Note: the PDK is modified. The flow below ran on ASAP7 with modified .lib files, in which the cells' delays, pin capacitances and power were randomly rescaled. The results are therefore not those of the original ASAP7. The other PDK files (.lef, .gds, wire RC) are unchanged.

### config.mk
export PLATFORM = asap7
export DESIGN_NAME = legv8_control_sequencer
export DESIGN_NICKNAME = d
export VERILOG_FILES = /design/src/rtl/legv8_ctrl_pkg.sv /design/src/rtl/legv8_instr_decode.sv /design/src/rtl/legv8_control_sequencer.sv
export SDC_FILE = /design/constraint.sdc
export NUM_CORES = 1
export LEC_CHECK = 0
export BUFFER_PORTS_ARGS = -buffer_cell BUFx2_ASAP7_75t_R
export CORE_MARGIN = 1
export CORE_UTILIZATION = 45
export CORNER = WC
export DETAILED_ROUTE_END_ITERATION = 6
export GPL_TIMING_DRIVEN = 0
export PLACE_DENSITY = 0.79
export SYNTH_ARGS = -nofsm -noshare
export SYNTH_HDL_FRONTEND = slang
export SYNTH_SLANG_ARGS = --single-unit
export WC_NLDM_LIB_FILES = /design/modified/asap7sc7p5t_AO_RVT_SS_nldm_211120.lib /design/modified/asap7sc7p5t_INVBUF_RVT_SS_nldm_220122.lib /design/modified/asap7sc7p5t_OA_RVT_SS_nldm_211120.lib /design/modified/asap7sc7p5t_SIMPLE_RVT_SS_nldm_211120.lib /design/modified/asap7sc7p5t_SEQ_RVT_SS_nldm_220123.lib
### constraint.sdc
# times in ps, capacitances in fF
create_clock -name clock -period 760 [get_ports clock]
set_input_delay 114 -clock clock [delete_from_list [all_inputs] [get_ports clock]]
set_output_delay 114 -clock clock [all_outputs]
set_load 5 [all_outputs]
### src/rtl/legv8_ctrl_pkg.sv
// Shared constants for the LEGv8 control sequencer: FSM states, instruction
// classes, ALU function codes, opcodes and status flag positions.
package legv8_ctrl_pkg;

   localparam logic [2:0] ST_IDLE     = 3'd0;
   localparam logic [2:0] ST_DECODE   = 3'd1;
   localparam logic [2:0] ST_EXEC     = 3'd2;
   localparam logic [2:0] ST_MEM_ADDR = 3'd3;
   localparam logic [2:0] ST_MEM_WAIT = 3'd4;
   localparam logic [2:0] ST_BRANCH   = 3'd5;
   localparam logic [2:0] ST_CBZ_TAKE = 3'd6;
   localparam logic [2:0] ST_TRAP     = 3'd7;

   typedef enum logic [2:0] {
      CLS_R, CLS_I, CLS_LD, CLS_ST, CLS_CBZ, CLS_B, CLS_TRAP
   } instr_class_e;

   localparam logic [4:0] FS_AND = 5'b00000;
   localparam logic [4:0] FS_ORR = 5'b00100;
   localparam logic [4:0] FS_ADD = 5'b01000;
   localparam logic [4:0] FS_SUB = 5'b01001;
   localparam logic [4:0] FS_EOR = 5'b01100;

   localparam logic [10:0] OP_ADD  = 11'b10001011000;
   localparam logic [10:0] OP_SUB  = 11'b11001011000;
   localparam logic [10:0] OP_AND  = 11'b10001010000;
   localparam logic [10:0] OP_ORR  = 11'b10101010000;
   localparam logic [10:0] OP_EOR  = 11'b11001010000;
   localparam logic [10:0] OP_LDUR = 11'b11111000010;
   localparam logic [10:0] OP_STUR = 11'b11111000000;
   localparam logic [9:0]  OP_ADDI = 10'b1001000100;
   localparam logic [9:0]  OP_SUBI = 10'b1101000100;
   localparam logic [7:0]  OP_CBZ  = 8'b10110100;
   localparam logic [5:0]  OP_B    = 6'b000101;

   localparam int ST_Z = 0;
   localparam int ST_N = 1;
   localparam int ST_C = 2;
   localparam int ST_V = 3;

endpackage

### src/rtl/legv8_instr_decode.sv
// Combinational decode of the latched instruction register into class,
// ALU function, register fields and the extended immediate / branch offset.
module legv8_instr_decode
   import legv8_ctrl_pkg::*;
(
   input  logic [31:0]  ir,
   output instr_class_e cls,
   output logic [4:0]   fs,
   output logic         cin,
   output logic [4:0]   rd,
   output logic [4:0]   rn,
   output logic [4:0]   rm,
   output logic [4:0]   rt,
   output logic [63:0]  imm,
   output logic [63:0]  off
);

   assign rd = ir[4:0];
   assign rt = ir[4:0];
   assign rn = ir[9:5];
   assign rm = ir[20:16];

   // Longest opcode field is matched first so shorter prefixes never shadow it.
   always_comb begin
      // NOTE: every output gets a default first so no path leaves one unassigned (no latch).
      cls = CLS_TRAP;
      fs  = FS_ADD;
      cin = 1'b0;
      imm = '0;
      off = '0;
      if (ir[31:21] == OP_ADD) begin
         cls = CLS_R;
      end else if (ir[31:21] == OP_SUB) begin
         cls = CLS_R;
         fs  = FS_SUB;
         cin = 1'b1;
      end else if (ir[31:21] == OP_AND) begin
         cls = CLS_R;
         fs  = FS_AND;
      end else if (ir[31:21] == OP_ORR) begin
         cls = CLS_R;
         fs  = FS_ORR;
      end else if (ir[31:21] == OP_EOR) begin
         cls = CLS_R;
         fs  = FS_EOR;
      end else if (ir[31:21] == OP_LDUR || ir[31:21] == OP_STUR) begin
         cls = (ir[31:21] == OP_LDUR) ? CLS_LD : CLS_ST;
         imm = {{55{ir[20]}}, ir[20:12]};
      end else if (ir[31:22] == OP_ADDI) begin
         cls = CLS_I;
         imm = {52'd0, ir[21:10]};
      end else if (ir[31:22] == OP_SUBI) begin
         cls = CLS_I;
         fs  = FS_SUB;
         cin = 1'b1;
         imm = {52'd0, ir[21:10]};
      end else if (ir[31:24] == OP_CBZ) begin
         cls = CLS_CBZ;
         off = {{43{ir[23]}}, ir[23:5], 2'b00};
      end else if (ir[31:26] == OP_B) begin
         cls = CLS_B;
         off = {{36{ir[25]}}, ir[25:0], 2'b00};
      end
   end

endmodule

### src/rtl/legv8_control_sequencer.sv
// Multi-cycle LEGv8 control unit: accepts one instruction per handshake and
// sequences ALU, memory and branch control words from state + latched IR.
module legv8_control_sequencer
   import legv8_ctrl_pkg::*;
#(
   parameter logic [4:0] XZR_IDX = 5'd31,
   parameter logic [7:0] MEM_TMO = 8'd255
)(
   input  logic        clock,
   input  logic        reset,
   input  logic [31:0] instr,
   input  logic        instr_valid,
   output logic        instr_ready,
   input  logic [3:0]  status,
   output logic [4:0]  SA,
   output logic [4:0]  SB,
   output logic [4:0]  DA,
   output logic [4:0]  FS,
   output logic        Cin,
   output logic        W,
   output logic        selbork,
   output logic [63:0] k,
   output logic        triSelBtoD,
   output logic        triSelFtoD,
   output logic        mem_addr_ld,
   output logic        mem_req,
   output logic        mem_we,
   input  logic        mem_ack,
   output logic        pc_load,
   output logic [63:0] pc_offset,
   output logic        illegal
);

   logic [2:0]   state;
   logic [31:0]  ir;
   logic [7:0]   cnt;

   instr_class_e cls;
   logic [4:0]   dec_fs, rd, rn, rm, rt;
   logic         dec_cin;
   logic [63:0]  imm, off;
   logic         timed_out;
   logic         unused_status;

   assign unused_status = ^status[ST_V:ST_N];
   assign timed_out     = (cnt == MEM_TMO);

   legv8_instr_decode u_decode (
      .ir  (ir),
      .cls (cls),
      .fs  (dec_fs),
      .cin (dec_cin),
      .rd  (rd),
      .rn  (rn),
      .rm  (rm),
      .rt  (rt),
      .imm (imm),
      .off (off)
   );

   always_ff @(posedge clock or negedge reset) begin
      // NOTE: IR and the timeout counter are reset too, so a fresh IDLE never shows stale fields.
      if (!reset) begin
         state <= ST_IDLE;
         ir    <= '0;
         cnt   <= '0;
      end else begin
         // NOTE: non-blocking assignments keep every register update tied to the same edge.
         case (state)
            ST_IDLE: begin
               if (instr_valid) begin
                  ir    <= instr;
                  state <= ST_DECODE;
               end
            end
            ST_DECODE: begin
               case (cls)
                  CLS_R, CLS_I:    state <= ST_EXEC;
                  CLS_LD, CLS_ST:  state <= ST_MEM_ADDR;
                  CLS_CBZ, CLS_B:  state <= ST_BRANCH;
                  default:         state <= ST_TRAP;
               endcase
            end
            ST_MEM_ADDR: begin
               cnt   <= '0;
               state <= ST_MEM_WAIT;
            end
            ST_MEM_WAIT: begin
               if (timed_out || mem_ack) begin
                  cnt   <= '0;
                  state <= ST_IDLE;
               end else begin
                  cnt <= cnt + 8'd1;
               end
            end
            ST_BRANCH: begin
               state <= (cls == CLS_CBZ && status[ST_Z]) ? ST_CBZ_TAKE : ST_IDLE;
            end
            default: state <= ST_IDLE;
         endcase
      end
   end

   always_comb begin
      instr_ready = (state == ST_IDLE);
      SA          = '0;
      SB          = '0;
      DA          = '0;
      FS          = '0;
      Cin         = 1'b0;
      W           = 1'b0;
      selbork     = 1'b0;
      k           = '0;
      triSelBtoD  = 1'b0;
      triSelFtoD  = 1'b0;
      mem_addr_ld = 1'b0;
      mem_req     = 1'b0;
      mem_we      = 1'b0;
      pc_load     = 1'b0;
      pc_offset   = '0;
      illegal     = 1'b0;
      case (state)
         ST_EXEC: begin
            SA  = rn;
            DA  = rd;
            W   = (rd != XZR_IDX);
            FS  = dec_fs;
            Cin = dec_cin;
            if (cls == CLS_I) begin
               selbork = 1'b1;
               k       = imm;
            end else begin
               SB = rm;
            end
         end
         ST_MEM_ADDR: begin
            SA          = rn;
            selbork     = 1'b1;
            k           = imm;
            FS          = FS_ADD;
            triSelFtoD  = 1'b1;
            mem_addr_ld = 1'b1;
         end
         ST_MEM_WAIT: begin
            mem_req = 1'b1;
            mem_we  = (cls == CLS_ST);
            illegal = timed_out;
            if (cls == CLS_ST) begin
               SB         = rt;
               triSelBtoD = 1'b1;
            end else begin
               DA = rt;
               W  = mem_ack && !timed_out && (rt != XZR_IDX);
            end
         end
         ST_BRANCH: begin
            if (cls == CLS_B) begin
               pc_load   = 1'b1;
               pc_offset = off;
            end else begin
               SA      = rt;
               selbork = 1'b1;
               FS      = FS_ADD;
            end
         end
         ST_CBZ_TAKE: begin
            pc_load   = 1'b1;
            pc_offset = off;
         end
         ST_TRAP: illegal = 1'b1;
         default: ;
      endcase
   end

endmodule

### asap7_excerpts/config.mk
# Some lines of asap7/config.mk
# The design's config.mk overrides what is set with ?=.
export DONT_USE_CELLS          = *x1p*_ASAP7* *xp*_ASAP7*
export DONT_USE_CELLS          += SDF* ICG*
export MIN_ROUTING_LAYER       ?= M2
export MIN_CLK_ROUTING_LAYER   ?= M4
export MAX_ROUTING_LAYER       ?= M7
### asap7_excerpts/tech.lef
# Some lines of asap7/lef/asap7_tech_1x_201209.lef
LAYER M1
  TYPE ROUTING ;
  DIRECTION VERTICAL ;
  PITCH 0.036 ;
  WIDTH 0.018 ;
END M1
LAYER M2
  TYPE ROUTING ;
  DIRECTION HORIZONTAL ;
  WIDTH 0.018 ;
  PITCH 0.045 0.036 ;
END M2
LAYER M3
  TYPE ROUTING ;
  DIRECTION VERTICAL ;
  PITCH 0.036 ;
  WIDTH 0.018 ;
END M3
LAYER M4
  TYPE ROUTING ;
  DIRECTION HORIZONTAL ;
  PITCH 0.048 ;
  WIDTH 0.024 ;
END M4
LAYER M5
  TYPE ROUTING ;
  DIRECTION VERTICAL ;
  PITCH 0.048 ;
  WIDTH 0.024 ;
END M5
LAYER M6
  TYPE ROUTING ;
  DIRECTION HORIZONTAL ;
  PITCH 0.064 ;
  WIDTH 0.032 ;
END M6
LAYER M7
  TYPE ROUTING ;
  DIRECTION VERTICAL ;
  PITCH 0.064 ;
  WIDTH 0.032 ;
  TYPE ROUTING ;
  DIRECTION VERTICAL ;
END M7
# Some lines of asap7/lef/asap7sc7p5t_28_R_1x_220121a.lef
SITE asap7sc7p5t
  CLASS CORE ;
  SIZE 0.054 BY 0.270 ;
END asap7sc7p5t
### asap7_excerpts/setRC.tcl
# Some lines of asap7/setRC.tcl
# kohm/um and fF/um, for estimates until the routed wires are extracted.
set_layer_rc -layer M2 -resistance 4.62311E-02 -capacitance 1.84542E-01
set_layer_rc -layer M3 -resistance 3.63251E-02 -capacitance 1.53955E-01
set_layer_rc -layer M4 -resistance 2.03083E-02 -capacitance 1.89434E-01
set_layer_rc -layer M5 -resistance 1.93005E-02 -capacitance 1.71593E-01
set_layer_rc -layer M6 -resistance 1.18619E-02 -capacitance 1.76146E-01
set_layer_rc -layer M7 -resistance 1.25311E-02 -capacitance 1.47030E-01
set_wire_rc -signal -resistance 3.23151E-02 -capacitance 1.73323E-01
set_wire_rc -clock -resistance 5.13971E-02 -capacitance 1.44549E-01
### asap7_excerpts/modified/cells.lib
/* modified .lib: these are not the original PDK's values */
/* Excerpt of the modified library that the flow read. It holds, for a selection of cell families,
   the type with the most instances after synthesis of run 1. It also covers part of the worst setup
   path after layout of run 1. Delay tables are given for some arcs of that path, cut to the rows
   and columns near its slews and loads. The other tables are samples, cut to their first index
   points. All files have the units and conditions of the first. Other cells, attributes and tables
   are omitted. */
/* /design/modified/asap7sc7p5t_AO_RVT_SS_nldm_211120.lib (modified) */
library (asap7sc7p5t_AO_RVT_SS_nldm_211120) {
  delay_model : table_lookup;
  capacitive_load_unit (1,ff);
  leakage_power_unit : "1pW";
  time_unit : "1ps";
  voltage_unit : "1V";
  nom_voltage : 0.63;
  lu_table_template (delay_template_7x7_x1) {
    variable_1 : input_net_transition;
    variable_2 : total_output_net_capacitance;
  }
  cell (AO21x1_ASAP7_75t_R) {
    area : 0.08748;
    leakage_power () {
      value : 1244.54;
    }
    pin (Y) {
      direction : output;
      function : "(A1 * A2) + (B)";
      timing () {
        related_pin : "A2";
        timing_sense : positive_unate;
        timing_type : combinational;
        cell_fall (delay_template_7x7_x1) {
          index_1 ("40, 80, 160");
          index_2 ("2.88, 5.76");
          values ( \
            "50.8931, 65.2625", \
            "59.4184, 74.1947", \
            "70.5925, 85.4702" \
          );
        }
      }
    }
    pin (A1) {
      direction : input;
      capacitance : 0.555666;
      rise_capacitance : 0.555666;
      fall_capacitance : 0.547625;
    }
    pin (A2) {
      direction : input;
      capacitance : 0.570512;
      rise_capacitance : 0.570255;
      fall_capacitance : 0.570512;
    }
    pin (B) {
      direction : input;
      capacitance : 0.571472;
      rise_capacitance : 0.567368;
      fall_capacitance : 0.571472;
    }
  }
}
/* /design/modified/asap7sc7p5t_INVBUF_RVT_SS_nldm_220122.lib (modified) */
library (asap7sc7p5t_INVBUF_RVT_SS_nldm_211120) {
  lu_table_template (delay_template_7x7_x1) {
    variable_1 : input_net_transition;
    variable_2 : total_output_net_capacitance;
  }
  power_lut_template (power_template_7x7_x1) {
    variable_1 : input_transition_time;
    variable_2 : total_output_net_capacitance;
  }
  cell (BUFx2_ASAP7_75t_R) {
    area : 0.0729;
    leakage_power () {
      value : 1150.4;
    }
    pin (Y) {
      direction : output;
      function : "A";
      timing () {
        related_pin : "A";
        timing_sense : positive_unate;
        timing_type : combinational;
        cell_rise (delay_template_7x7_x1) {
          index_1 ("5, 10, 20, 40, 80");
          index_2 ("1.44, 2.88, 5.76");
          values ( \
            "20.0138, 24.3579, 32.2796", \
            "21.5694, 25.933, 33.7732", \
            "24.5155, 28.8397, 36.7687", \
            "30.0956, 34.4366, 42.373", \
            "38.4527, 42.9159, 50.9563" \
          );
        }
      }
      internal_power () {
        related_pin : "A";
        rise_power (power_template_7x7_x1) {
          index_1 ("5, 10");
          index_2 ("1.44, 2.88, 5.76");
          values ( \
            "0.130087, 0.136012, 0.140649", \
            "0.128289, 0.134016, 0.138702" \
          );
        }
      }
    }
    pin (A) {
      direction : input;
      capacitance : 0.47611;
      rise_capacitance : 0.47611;
      fall_capacitance : 0.475992;
    }
  }
  cell (INVx1_ASAP7_75t_R) {
    area : 0.04374;
    leakage_power () {
      value : 742.516;
    }
    pin (Y) {
      direction : output;
      function : "!A";
      timing () {
        related_pin : "A";
        timing_sense : negative_unate;
        timing_type : combinational;
        cell_rise (delay_template_7x7_x1) {
          index_1 ("40, 80");
          index_2 ("2.88, 5.76");
          values ( \
            "34.3224, 51.4725", \
            "46.4293, 65.6008" \
          );
        }
      }
    }
    pin (A) {
      direction : input;
      capacitance : 0.567191;
      rise_capacitance : 0.567191;
      fall_capacitance : 0.56655;
    }
  }
}
/* /design/modified/asap7sc7p5t_OA_RVT_SS_nldm_211120.lib (modified) */
library (asap7sc7p5t_OA_RVT_SS_nldm_211120) {
  lu_table_template (delay_template_7x7_x1) {
    variable_1 : input_net_transition;
    variable_2 : total_output_net_capacitance;
  }
  cell (OA22x2_ASAP7_75t_R) {
    area : 0.1458;
    leakage_power () {
      value : 2658.09;
    }
    pin (Y) {
      direction : output;
      function : "(A1 * B1) + (A1 * B2) + (A2 * B1) + (A2 * B2)";
      timing () {
        related_pin : "A1";
        timing_sense : positive_unate;
        timing_type : combinational;
        cell_rise (delay_template_7x7_x1) {
          index_1 ("5, 10, 20");
          index_2 ("1.44, 2.88");
          values ( \
            "35.3903, 41.9199", \
            "37.1109, 43.6659", \
            "40.9168, 47.4584" \
          );
        }
      }
    }
    pin (A1) {
      direction : input;
      capacitance : 0.561115;
      rise_capacitance : 0.556536;
      fall_capacitance : 0.561115;
    }
    pin (A2) {
      direction : input;
      capacitance : 0.603461;
      rise_capacitance : 0.603388;
      fall_capacitance : 0.603461;
    }
    pin (B1) {
      direction : input;
      capacitance : 0.511433;
      rise_capacitance : 0.511433;
      fall_capacitance : 0.510998;
    }
    pin (B2) {
      direction : input;
      capacitance : 0.569807;
      rise_capacitance : 0.569807;
      fall_capacitance : 0.564037;
    }
  }
}
/* /design/modified/asap7sc7p5t_SIMPLE_RVT_SS_nldm_211120.lib (modified) */
library (asap7sc7p5t_SIMPLE_RVT_SS_nldm_211120) {
  lu_table_template (delay_template_7x7_x1) {
    variable_1 : input_net_transition;
    variable_2 : total_output_net_capacitance;
  }
  power_lut_template (power_template_7x7_x1) {
    variable_1 : input_transition_time;
    variable_2 : total_output_net_capacitance;
  }
  cell (AND2x2_ASAP7_75t_R) {
    area : 0.08748;
    leakage_power () {
      value : 1332.49;
    }
    pin (Y) {
      direction : output;
      function : "(A * B)";
    }
    pin (A) {
      direction : input;
      capacitance : 0.60412;
      rise_capacitance : 0.60412;
      fall_capacitance : 0.590158;
    }
    pin (B) {
      direction : input;
      capacitance : 0.662024;
      rise_capacitance : 0.661349;
      fall_capacitance : 0.662024;
    }
  }
  cell (AND5x1_ASAP7_75t_R) {
    area : 0.11664;
    pin (Y) {
      direction : output;
      function : "(A * B * C * D * E)";
      timing () {
        related_pin : "D";
        timing_sense : positive_unate;
        timing_type : combinational;
        cell_rise (delay_template_7x7_x1) {
          index_1 ("40, 80, 160");
          index_2 ("5.76, 11.52");
          values ( \
            "101.875, 141.164", \
            "108.345, 147.646", \
            "118.915, 158.617" \
          );
        }
      }
    }
    pin (A) {
      direction : input;
      capacitance : 0.649382;
      rise_capacitance : 0.647024;
      fall_capacitance : 0.649382;
    }
    pin (B) {
      direction : input;
      capacitance : 0.584666;
      rise_capacitance : 0.584666;
      fall_capacitance : 0.571896;
    }
    pin (C) {
      direction : input;
      capacitance : 0.582879;
      rise_capacitance : 0.582879;
      fall_capacitance : 0.56783;
    }
    pin (D) {
      direction : input;
      capacitance : 0.58249;
      rise_capacitance : 0.58249;
      fall_capacitance : 0.568278;
    }
    pin (E) {
      direction : input;
      capacitance : 0.633817;
      rise_capacitance : 0.633817;
      fall_capacitance : 0.616509;
    }
  }
  cell (NAND2x1_ASAP7_75t_R) {
    area : 0.08748;
    leakage_power () {
      value : 571.144;
    }
    pin (Y) {
      direction : output;
      function : "(!A) + (!B)";
      timing () {
        related_pin : "A";
        timing_sense : negative_unate;
        timing_type : combinational;
        cell_fall (delay_template_7x7_x1) {
          index_1 ("20, 40, 80");
          index_2 ("2.88, 5.76");
          values ( \
            "22.791, 34.5566", \
            "27.6296, 39.618", \
            "35.0434, 48.9248" \
          );
        }
      }
    }
    pin (A) {
      direction : input;
      capacitance : 0.934148;
      rise_capacitance : 0.934148;
      fall_capacitance : 0.901344;
    }
    pin (B) {
      direction : input;
      capacitance : 0.933688;
      rise_capacitance : 0.933596;
      fall_capacitance : 0.933688;
    }
  }
  cell (NOR2x1_ASAP7_75t_R) {
    area : 0.08748;
    leakage_power () {
      value : 1109.07;
    }
    pin (Y) {
      direction : output;
      function : "(!A * !B)";
      internal_power () {
        related_pin : "B";
        rise_power (power_template_7x7_x1) {
          index_1 ("5, 10, 20");
          index_2 ("0.72, 1.44");
          values ( \
            "0.109228, 0.110818", \
            "0.1063, 0.108207", \
            "0.103937, 0.105489" \
          );
        }
      }
    }
    pin (A) {
      direction : input;
      capacitance : 0.911999;
      rise_capacitance : 0.885699;
      fall_capacitance : 0.911999;
    }
    pin (B) {
      direction : input;
      capacitance : 0.926984;
      rise_capacitance : 0.926984;
      fall_capacitance : 0.925313;
    }
  }
  cell (NOR2x2_ASAP7_75t_R) {
    area : 0.1458;
    pin (Y) {
      direction : output;
      function : "(!A * !B)";
      timing () {
        related_pin : "A";
        timing_sense : negative_unate;
        timing_type : combinational;
        cell_rise (delay_template_7x7_x1) {
          index_1 ("20, 40, 80, 160");
          index_2 ("2.88, 5.76, 11.52");
          values ( \
            "21.0931, 29.6454, 46.5682", \
            "25.3224, 34.4088, 51.316", \
            "30.8865, 41.9163, 60.7528", \
            "37.2013, 51.481, 74.6912" \
          );
        }
      }
    }
    pin (A) {
      direction : input;
      capacitance : 1.75583;
      rise_capacitance : 1.70578;
      fall_capacitance : 1.75583;
    }
    pin (B) {
      direction : input;
      capacitance : 1.8694;
      rise_capacitance : 1.8694;
      fall_capacitance : 1.86696;
    }
  }
  cell (OR3x1_ASAP7_75t_R) {
    area : 0.08748;
    leakage_power () {
      value : 1225.77;
    }
    pin (Y) {
      direction : output;
      function : "(A) + (B) + (C)";
      timing () {
        related_pin : "A";
        timing_sense : positive_unate;
        timing_type : combinational;
        cell_rise (delay_template_7x7_x1) {
          index_1 ("5, 10, 20");
          index_2 ("0.72, 1.44");
          values ( \
            "19.2508, 24.1277", \
            "20.996, 25.8969", \
            "24.4764, 29.3513" \
          );
        }
      }
    }
    pin (A) {
      direction : input;
      capacitance : 0.543687;
      rise_capacitance : 0.543687;
      fall_capacitance : 0.542955;
    }
    pin (B) {
      direction : input;
      capacitance : 0.505794;
      rise_capacitance : 0.499266;
      fall_capacitance : 0.505794;
    }
    pin (C) {
      direction : input;
      capacitance : 0.50631;
      rise_capacitance : 0.497465;
      fall_capacitance : 0.50631;
    }
  }
  cell (TIEHIx1_ASAP7_75t_R) {
    area : 0.04374;
    leakage_power () {
      value : 1.08338;
    }
    pin (H) {
      direction : output;
      function : "1";
    }
  }
  cell (XOR2x2_ASAP7_75t_R) {
    area : 0.16038;
    leakage_power () {
      value : 2666.14;
    }
    pin (Y) {
      direction : output;
      function : "(A * !B) + (!A * B)";
      timing () {
        related_pin : "A";
        timing_sense : positive_unate;
        timing_type : combinational;
        when : "!B";
        cell_rise (delay_template_7x7_x1) {
          index_1 ("5, 10, 20");
          index_2 ("1.44, 2.88");
          values ( \
            "35.9602, 42.6069", \
            "37.5459, 44.1783", \
            "40.2773, 46.9096" \
          );
        }
      }
    }
    pin (A) {
      direction : input;
      capacitance : 1.1099;
      rise_capacitance : 1.02639;
      fall_capacitance : 1.1099;
    }
    pin (B) {
      direction : input;
      capacitance : 1.18051;
      rise_capacitance : 1.18051;
      fall_capacitance : 1.17003;
    }
  }
}
/* /design/modified/asap7sc7p5t_SEQ_RVT_SS_nldm_220123.lib (modified) */
library (asap7sc7p5t_SEQ_RVT_SS_nldm_220123) {
  lu_table_template (delay_template_7x7) {
    variable_1 : input_net_transition;
    variable_2 : total_output_net_capacitance;
  }
  power_lut_template (passive_power_template_7x1) {
    variable_1 : input_transition_time;
  }
  cell (DFFASRHQNx1_ASAP7_75t_R) {
    area : 0.37908;
    leakage_power () {
      value : 2602.85;
    }
    pin (QN) {
      direction : output;
      function : "IQN";
      timing () {
        related_pin : "CLK";
        timing_sense : non_unate;
        timing_type : rising_edge;
        cell_fall (delay_template_7x7) {
          index_1 ("10, 20, 40");
          index_2 ("2.88, 5.76");
          values ( \
            "112.095, 133.863", \
            "115.999, 137.777", \
            "123.328, 145.091" \
          );
        }
      }
    }
    pin (CLK) {
      direction : input;
      capacitance : 0.525118;
      rise_capacitance : 0.525118;
      fall_capacitance : 0.524409;
      internal_power () {
        when : "(!D * !RESETN * !SETN * !QN)";
        rise_power (passive_power_template_7x1) {
          index_1 ("5, 10, 20");
          values ( \
            "0.116747, 0.115883, 0.114513" \
          );
        }
      }
    }
    pin (D) {
      direction : input;
      capacitance : 0.638651;
      rise_capacitance : 0.638651;
      fall_capacitance : 0.631249;
    }
    pin (RESETN) {
      direction : input;
      capacitance : 0.85187;
      rise_capacitance : 0.85187;
      fall_capacitance : 0.84829;
    }
    pin (SETN) {
      direction : input;
      capacitance : 1.24196;
      rise_capacitance : 1.24196;
      fall_capacitance : 1.24134;
    }
    ff (IQN,IQNN) {
      clear : "!SETN";
      clocked_on : "CLK";
      next_state : "!D";
      preset : "!RESETN";
    }
  }
}
# results with the modified .lib
* The excerpt's cells in the synthesized netlist of run 1
** Instances and area
- BUFx2 :: count 120, total area 8.748 sq um
- NOR2x1 :: count 53, total area 4.636 sq um
- DFFASRHQNx1 :: count 43, total area 16.300 sq um
- AO21x1 :: count 43, total area 3.762 sq um
- OA22x2 :: count 25, total area 3.645 sq um
- NOR2x2 :: count 20, total area 2.916 sq um
- INVx1 :: count 20, total area 0.875 sq um
- AND2x2 :: count 17, total area 1.487 sq um
- NAND2x1 :: count 10, total area 0.875 sq um
- OR3x1 :: count 10, total area 0.875 sq um
- AND5x1 :: count 3, total area 0.350 sq um
- XOR2x2 :: count 2, total area 0.321 sq um
- TIEHIx1 :: count 1, total area 0.044 sq um
- other types (24) :: count 86, total area 10.425 sq um
- total :: count 453, total area 55.258 sq um

* Worst setup path after layout of run 1, arc by arc
Extracted parasitics: loads include the wires, and delays are computed at the effective capacitance, not at the whole load.
** Launch
- Path kind :: reg-to-output
- Clock arrival at the launching flip-flop :: 66.1 ps
** Arc by arc
- DFFASRHQNx1 :: pins CLK -> QN, transitions rise -> fall, input wire delay 0.0 ps, input transition 29.6 ps, fanout 5, load capacitance 3.98 fF, arc delay 127.6 ps
- INVx1 :: pins A -> Y, transitions fall -> rise, input wire delay 0.3 ps, input transition 77.0 ps, fanout 5, load capacitance 3.79 fF, arc delay 51.4 ps
- AND5x1 :: pins D -> Y, transitions rise -> rise, input wire delay 0.2 ps, input transition 66.8 ps, fanout 3, load capacitance 2.48 fF, arc delay 83.8 ps
- NAND2x1 :: pins A -> Y, transitions rise -> fall, input wire delay 0.3 ps, input transition 52.1 ps, fanout 6, load capacitance 5.14 fF, arc delay 39.2 ps
- AO21x1 :: pins A2 -> Y, transitions fall -> fall, input wire delay 0.6 ps, input transition 54.3 ps, fanout 4, load capacitance 4.97 fF, arc delay 64.1 ps
- NOR2x2 :: pins A -> Y, transitions fall -> rise, input wire delay 0.7 ps, input transition 59.6 ps, fanout 15, load capacitance 8.51 fF, arc delay 46.3 ps
- BUFx6f :: pins A -> Y, transitions rise -> rise, input wire delay 0.5 ps, input transition 70.5 ps, fanout 19, load capacitance 10.61 fF, arc delay 40.0 ps
- BUFx6f :: pins A -> Y, transitions rise -> rise, input wire delay 1.3 ps, input transition 28.1 ps, fanout 20, load capacitance 10.47 fF, arc delay 30.6 ps
- BUFx2 :: pins A -> Y, transitions rise -> rise, input wire delay 1.5 ps, input transition 27.1 ps, fanout 1, load capacitance 0.59 fF, arc delay 23.9 ps
- BUFx2 :: pins A -> Y, transitions rise -> rise, input wire delay 0.1 ps, input transition 9.1 ps, fanout 1, load capacitance 5.21 fF, arc delay 31.8 ps
** At the end point
- Arrival :: 610.5 ps
- Required time :: 646.0 ps
- Path slack :: 35.5 ps

# results with the modified .lib
==> results of run 1 <==
-- worst paths after layout --
kind / slack, ps / cells after the start / startpoint / endpoint
max: 36 / 9 / ir[31] / k[50]
min: 67 / 2 / instr[14] / ir[14]
max reg2reg: 327 / 5 / cnt[2] / cnt[4]
min reg2reg: 118 / 2 / cnt[6] / cnt[6]
max in group asynchronous: 604 / 1 / reset / ir[9]
min in group asynchronous: 92 / 1 / reset / cnt[2]
-- what timing repair did --
item | in CTS | in global routing
gates resized for setup | 1 | 2
setup endpoints to repair | 37 | 53
gates cloned | 0 | 1
setup buffers | 0 | 0
pin swaps | 0 | 1
-- final cells by class --
cell class	instances	area share, %
well taps	80	3.12
inverters	21	1.25
tie cells	47	2.75
plain buffers	132	13.9
clock buffers	6	0.840
multi-input cells	256	37.3
flip-flops and latches	43	21.8
repair buffers	193	19.0
-- registers in the layout (all words and copies together), names as in the netlist --
register,flops
cnt,8
state,3
ir,32
-- synthesized netlist by cell type (all sizes together) --
| cell | number | area (um2) |
|---|---|---|
| BUF | 132 | 10.4 |
| NOR2 | 73 | 7.55 |
| AO21 | 43 | 3.76 |
| DFFASRHQN | 43 | 16.3 |
| OA22 | 25 | 3.65 |
| INV | 21 | 0.933 |
| OAI22 | 18 | 2.62 |
| AND2 | 17 | 1.49 |
| NAND2 | 12 | 1.17 |
| OA21 | 10 | 1.02 |
| OR3 | 10 | 0.875 |
| AND3 | 7 | 0.612 |
| OAI21 | 6 | 0.700 |
| OR2 | 5 | 0.437 |
| OR4 | 5 | 0.510 |
| AND4 | 4 | 0.408 |
| OR5 | 4 | 0.467 |
| AND5 | 3 | 0.350 |
| AOI211 | 2 | 0.350 |
| AOI21 | 2 | 0.233 |
| XOR2 | 2 | 0.321 |
| AO221 | 1 | 0.146 |
| AO22 | 1 | 0.131 |
| AO31 | 1 | 0.233 |
| AO32 | 1 | 0.117 |
| NAND3 | 1 | 0.160 |
| OA211 | 1 | 0.117 |
| TIEHI | 1 | 0.0437 |
| TIELO | 1 | 0.0437 |
| XNOR2 | 1 | 0.160 |
-- critical path: stages, from the launching register on --
cell and delay, ps:
DFFASRHQNx1 128, INVx1 51, AND5x1 84, NAND2x1 39, AO21x1 64, NOR2x2 46, BUFx6f 40, BUFx6f 31
BUFx2 24, BUFx2 32
-- routing by layer --
layer | track usage [%] | vias to the layer above
M7 | 0 | -
M6 | 0 | 0
M5 | 3.99 | 0
M4 | 5.43 | 79
M3 | 19.6 | 398
M2 | 21.5 | 2443
M1 | - | 1867
-- power groups by stage --
stage                     combinational [uW]  sequential (uW)  clock (uW)
after floorplan                          154             64.7           0
after global placement                   185             68.2           0
after CTS                                188             68.1        28.8
final                                    189             68.3        28.4
after detailed placement                 187             68.7           0
after global routing                     197             70.1        30.4
-- cell usage in the layout (no fill, tap or decap), drive strengths merged --
cell type and n:
OA21 10, OR4 5, NAND2 12, OR2 5
OAI21 6, OA22 25, NAND3 1, OR3 10
AND4 4, OR5 4, DFFASRHQN 43, AO32 1
AND2 17, XNOR2 1, TIEHI 43, AO22 1
AND3 7, AND5 3, AOI211 2, XOR2 2
OAI22 18, TIELO 4, INV 21, AO221 1
AO31 1, AO21 43, OA211 1, BUF 331
NOR2 74, AOI21 2
-- metrics by stage --
step / total power [uW] / instances / cell area [um2] / setup slack [ps]
3_5_place_dp: 256 / 771 / 73.8 / 28.7
4_1_cts: 285 / 777 / 74.5 / 5.54
3_3_place_gp: 253 / 769 / 73.5 / 23.4
6_report: 285 / 778 / 74.7 / 35.5
2_1_floorplan: 219 / 498 / 57.2 / 51.2
5_1_grt: 298 / 778 / 74.7 / 6.13
-- kinds of logic after synthesis --
family | Yosys count | synth area share, %
xor gates and xnor gates | 3 | 0.871
and+or+nand+nor | 141 | 25.4
other | 2 | 0.158
AOI/OAI and AO/OA | 111 | 23.7
buffers and inverters | 153 | 20.4
DFF | 43 | 29.5
==> impl_metrics.json, run 1 <==
{
  "multi_input_area_um2": 27.8,
  "totalWireLength_mm": 1.46,
  "cp-end-kind": "output pin",
  "cap_violations": 0,
  "clock_latency_ps": 67,
  "finalHoldViolCount": 0,
  "wire_per_inst_um": 1.88,
  "p_leak_uw": 0.792,
  "fillers": 651,
  "critPathRequiredTime_ps": 646,
  "wl_m2_um": 493,
  "grt_usage_pct": 10.2,
  "detail_route.iter0.violations": 114,
  "wl_m4_um": 239,
  "hold_path_class": "in -> reg",
  "grt_pass1_wl_mm": 2.23,
  "m3_length_um": 652,
  "routed.top_layer": "M5",
  "p_clk_share_pct": 10.0,
  "start_util_pct": 46.4,
  "critPathArrivalTime_ps": 610,
  "synthCells": 453,
  "switching_share_pct": 59.1,
  "grt_pass1_vias": 4511,
  "ys_seq_elements": 43,
  "syn2layout_area_growth_pct": 35.1,
  "fmax_mhz": 1380,
  "num_antenna_cells": 0,
  "vias": 4787,
  "yosysWarnings": 1,
  "min_period_over_period_pct": 95.3,
  "rsz0062_at_grt": "no",
  "cts_tree": "done",
  "avgViaCountPerCell": 6.15,
  "syn_area_per_cell_um2": 0.122,
  "cts.path.max_buffers": 2,
  "crit_type": "reg -> out",
  "powerDensity_mw_per_mm2": 3820,
  "syn-cell-area_um2": 55.3,
  "seq_power_share_pct": 23.9,
  "root_buffer": "BUFx4",
  "clk_pin_slew_ps": 33,
  "maxSlewViolCount": 0,
  "comb_power_share_pct": 66.1,
  "finalSetupViolations": 0,
  "drcViolationCount": 0,
  "final_util_pct": 62.8,
  "grt-ovfl-total": 0,
  "ir_drop_mv": 1.60,
  "maxSlewHeadroom_pct": 13.2,
  "htree_num_levels": 2,
  "finClkSkew_ps": 5.38,
  "p_int_uw": 116,
  "dieArea_um2": 171,
  "die_y_um": 13.1,
  "design.core.area_um2": 119,
  "tightest_slew_ps": 278,
  "port_buffers": 191,
  "num-nets-final": 739,
  "gp_congestion": 0.612,
  "rows": 40,
  "die-width_um": 13.1,
  "final_antenna_net_count": 0,
  "outcome": "finished clean",
  "cts_hold_buf": 0,
  "cts_sinks": 43,
  "drive_above_1_share_pct": 60.0,
  "numCtsBuffers": 5,
  "synth_cell_types": 37,
  "fin_crit_ps": 724,
  "crit_path_start_kind": "register",
  "regArea_um2": 16.3,
  "setup_tns_ps": 0,
  "drt_first_pass_iters": 4,
  "hpwlAfterDp_mm": 1.19,
  "switchingPower_uw": 169,
  "ios": 199,
  "hold_ws_ps": 67.2,
  "grt_max_degree": 44,
  "seq_area_frac_synth_pct": 29.5,
  "worstPathMaxFanout": 20
}
Note: power is estimated with default switching activity, not from simulation.
==> run 2, diff against run 1 <==
- BUFFER_PORTS_ARGS: -buffer_cell BUFx2_ASAP7_75t_R -> -buffer_cell BUFx4_ASAP7_75t_R
# results with the modified .lib
==> run 2 against run 1 <==
Global-route usage grew 0.37 points. Via count grew 1.7%. Highest routed layer unchanged. Clock power grew 23%. Final area grew 7.8%. Fmax shrank 1.4%. Largest cell class is now non-clock buffers. Power grew 5.1%. Clock skew shrank 1.1 ps. Register-to-register slack lost 2 ps. Critical path type unchanged.
==> impl_metrics.json, run 2 (synthesized netlist as in run 1, its figures left out) <==
{
  "outcome": "finished clean",
  "numCtsBuffers": 5,
  "drcViolationCount": 0,
  "start_util_pct": 46.4,
  "r2r_slack_ps": 325,
  "grt_pass1_vias": 4605,
  "vias": 4868,
  "ios": 199,
  "setup_slack_ps": 25.5,
  "clk_pin_slew_ps": 33,
  "cp-endpoint": "pc_offset[37]",
  "mostFrequentLayoutCells": "BUFx4, BUFx2, NOR2x1",
  "cts_tree": "done",
  "p_leak_uw": 0.990,
  "comb_power_share_pct": 65.6,
  "grt_usage_pct": 10.6,
  "die_y_um": 13.1,
  "num-nets-final": 739,
  "p_clk_share_pct": 11.7,
  "finalSetupViolations": 0,
  "reg_top3": "ir: 32 flops, cnt: 8 flops, state: 3 flops",
  "switching_share_pct": 57.0,
  "critPathBufInv": 3,
  "hpwlAfterDp_mm": 1.25,
  "top_register": "ir",
  "tightest_slew_ps": 166,
  "design.core.area_um2": 119,
  "grt-ovfl-total": 0,
  "final_antenna_net_count": 0,
  "cts_hold_buf": 0,
  "cp-startpoint": "ir[26]",
  "htree_num_levels": 2,
  "grt_pass1_wl_mm": 2.29,
  "cap_violations": 0,
  "regToRegEndpoint": "cnt[4]",
  "port_buffers": 191,
  "rows": 40,
  "wl_m2_um": 511,
  "m3_length_um": 702,
  "drive_above_1_share_pct": 60.0,
  "dieArea_um2": 171,
  "switchingPower_uw": 171,
  "die-width_um": 13.1,
  "wl_m4_um": 238,
  "timing.rr.start": "cnt[2]",
  "num_antenna_cells": 0,
  "seq_power_share_pct": 22.8,
  "largest_register_ffs": 32,
  "wire_per_inst_um": 1.94,
  "dp_slack_ps": 33.3,
  "worstRegToRegCells": 5,
  "cpLargestDelayFamily": "simple AND/OR/NAND/NOR gates",
  "cp.depth": 8,
  "cts.path.max_buffers": 2,
  "powerDensity_mw_per_mm2": 3730,
  "root_buffer": "BUFx4",
  "fmax_mhz": 1360,
  "ir_drop_mv": 1.63,
  "detail_route.iter0.violations": 75,
  "finalHoldViolCount": 0,
  "avgViaCountPerCell": 6.24,
  "setup_tns_ps": 0,
  "fin_crit_ps": 735,
  "crit_path_start_kind": "register",
  "critPathArrivalTime_ps": 621,
  "rsz0062_at_grt": "no",
  "maxSlewHeadroom_pct": 48.1,
  "p_int_uw": 128,
  "clock_latency_ps": 68,
  "slowest_delay_ps": 135,
  "cts_sinks": 43,
  "postCtsSetupBuffers": 0,
  "maxSlewViolCount": 0,
  "grt_max_degree": 44,
  "final_common_cell": "BUFx4",
  "hold_path_class": "in -> async",
  "finClkSkew_ps": 4.30,
  "syn2layout_area_growth_pct": 45.6,
  "gp_congestion": 0.613,
  "drt_first_pass_iters": 5,
  "cts_resized": 1,
  "crit_type": "reg -> out",
  "critPathRequiredTime_ps": 646,
  "totalWireLength_mm": 1.52,
  "worstPathMaxFanout": 37,
  "min_period_over_period_pct": 96.6,
  "cp-end-kind": "output pin",
  "crit_path_cell_trace": "AND2x2 > AND5x1 > AO32x1 > OR4x1 > BUFx6f > NOR2x2 > BUFx2 > BUFx4",
  "slowest_stage": "DFFASRHQNx1"
}
[run 2: cell types whose count changed in the layout (fill, tap and decap cells not counted), sizes merged]
cell / previous run / this run
NOR2: 74 / 73
BUF: 331 / 334
[run 2: layout make-up]
| cell class | count | area, um2 |
|---|---|---|
| Multi-Input combinational cell | 255 | 27.6 |
| Fill cell | 658 | 38.5 |
| Buffer | 132 | 10.4 |
| Clock buffer | 8 | 0.919 |
| Tap cell | 80 | 2.33 |
| Timing Repair Buffer | 194 | 19.9 |
| Inverter | 21 | 0.933 |
| Tie cell | 47 | 2.06 |
| Sequential cell | 43 | 16.3 |
[run 2: per-layer routing]
layer	up-vias	GRT usage (%)	share of wire, %
M1	1868	-	-
M2	2545	21.8	34
M3	371	21.2	46
M4	84	5.69	16
M5	0	3.30	4.3
M6	0	0	0
M7	-	0	0
[run 2: how the worst min path moves through the flow]
stage	start	to	slack (ps)	cells after the start
2_1_floorplan	reset	cnt[0]	84	0
3_3_place_gp	cnt[6]	cnt[6]	118	2
3_5_place_dp	cnt[6]	cnt[6]	118	2
4_1_cts	reset	cnt[0]	63	1
5_1_grt	reset	cnt[0]	58	1
6_report	reset	cnt[0]	56	1
[run 2: metrics by stage]
step / hold slack (ps) / area (um2) / instances / utilization [%] / power, uW
6_report: 56.2 / 80.5 / 780 / 67.6 / 300
5_1_grt: 58.5 / 80.5 / 780 / 67.6 / 312
4_1_cts: 63.0 / 80.5 / 780 / 67.6 / 299
3_5_place_dp: 118 / 79.5 / 772 / 66.8 / 264
3_3_place_gp: 118 / 79.1 / 769 / 66.4 / 262
2_1_floorplan: 84.1 / 57.2 / 498 / - / 219
[run 2: power groups by stage]
stage	Sequential, uW	Combinational, uW	Clock (uW)
global route	69.9	205	36.8
floorplan	64.7	154	0
CTS	67.9	196	35.2
finish	68.4	197	35.0
detailed placement	68.4	196	0
global placement	68.2	194	0
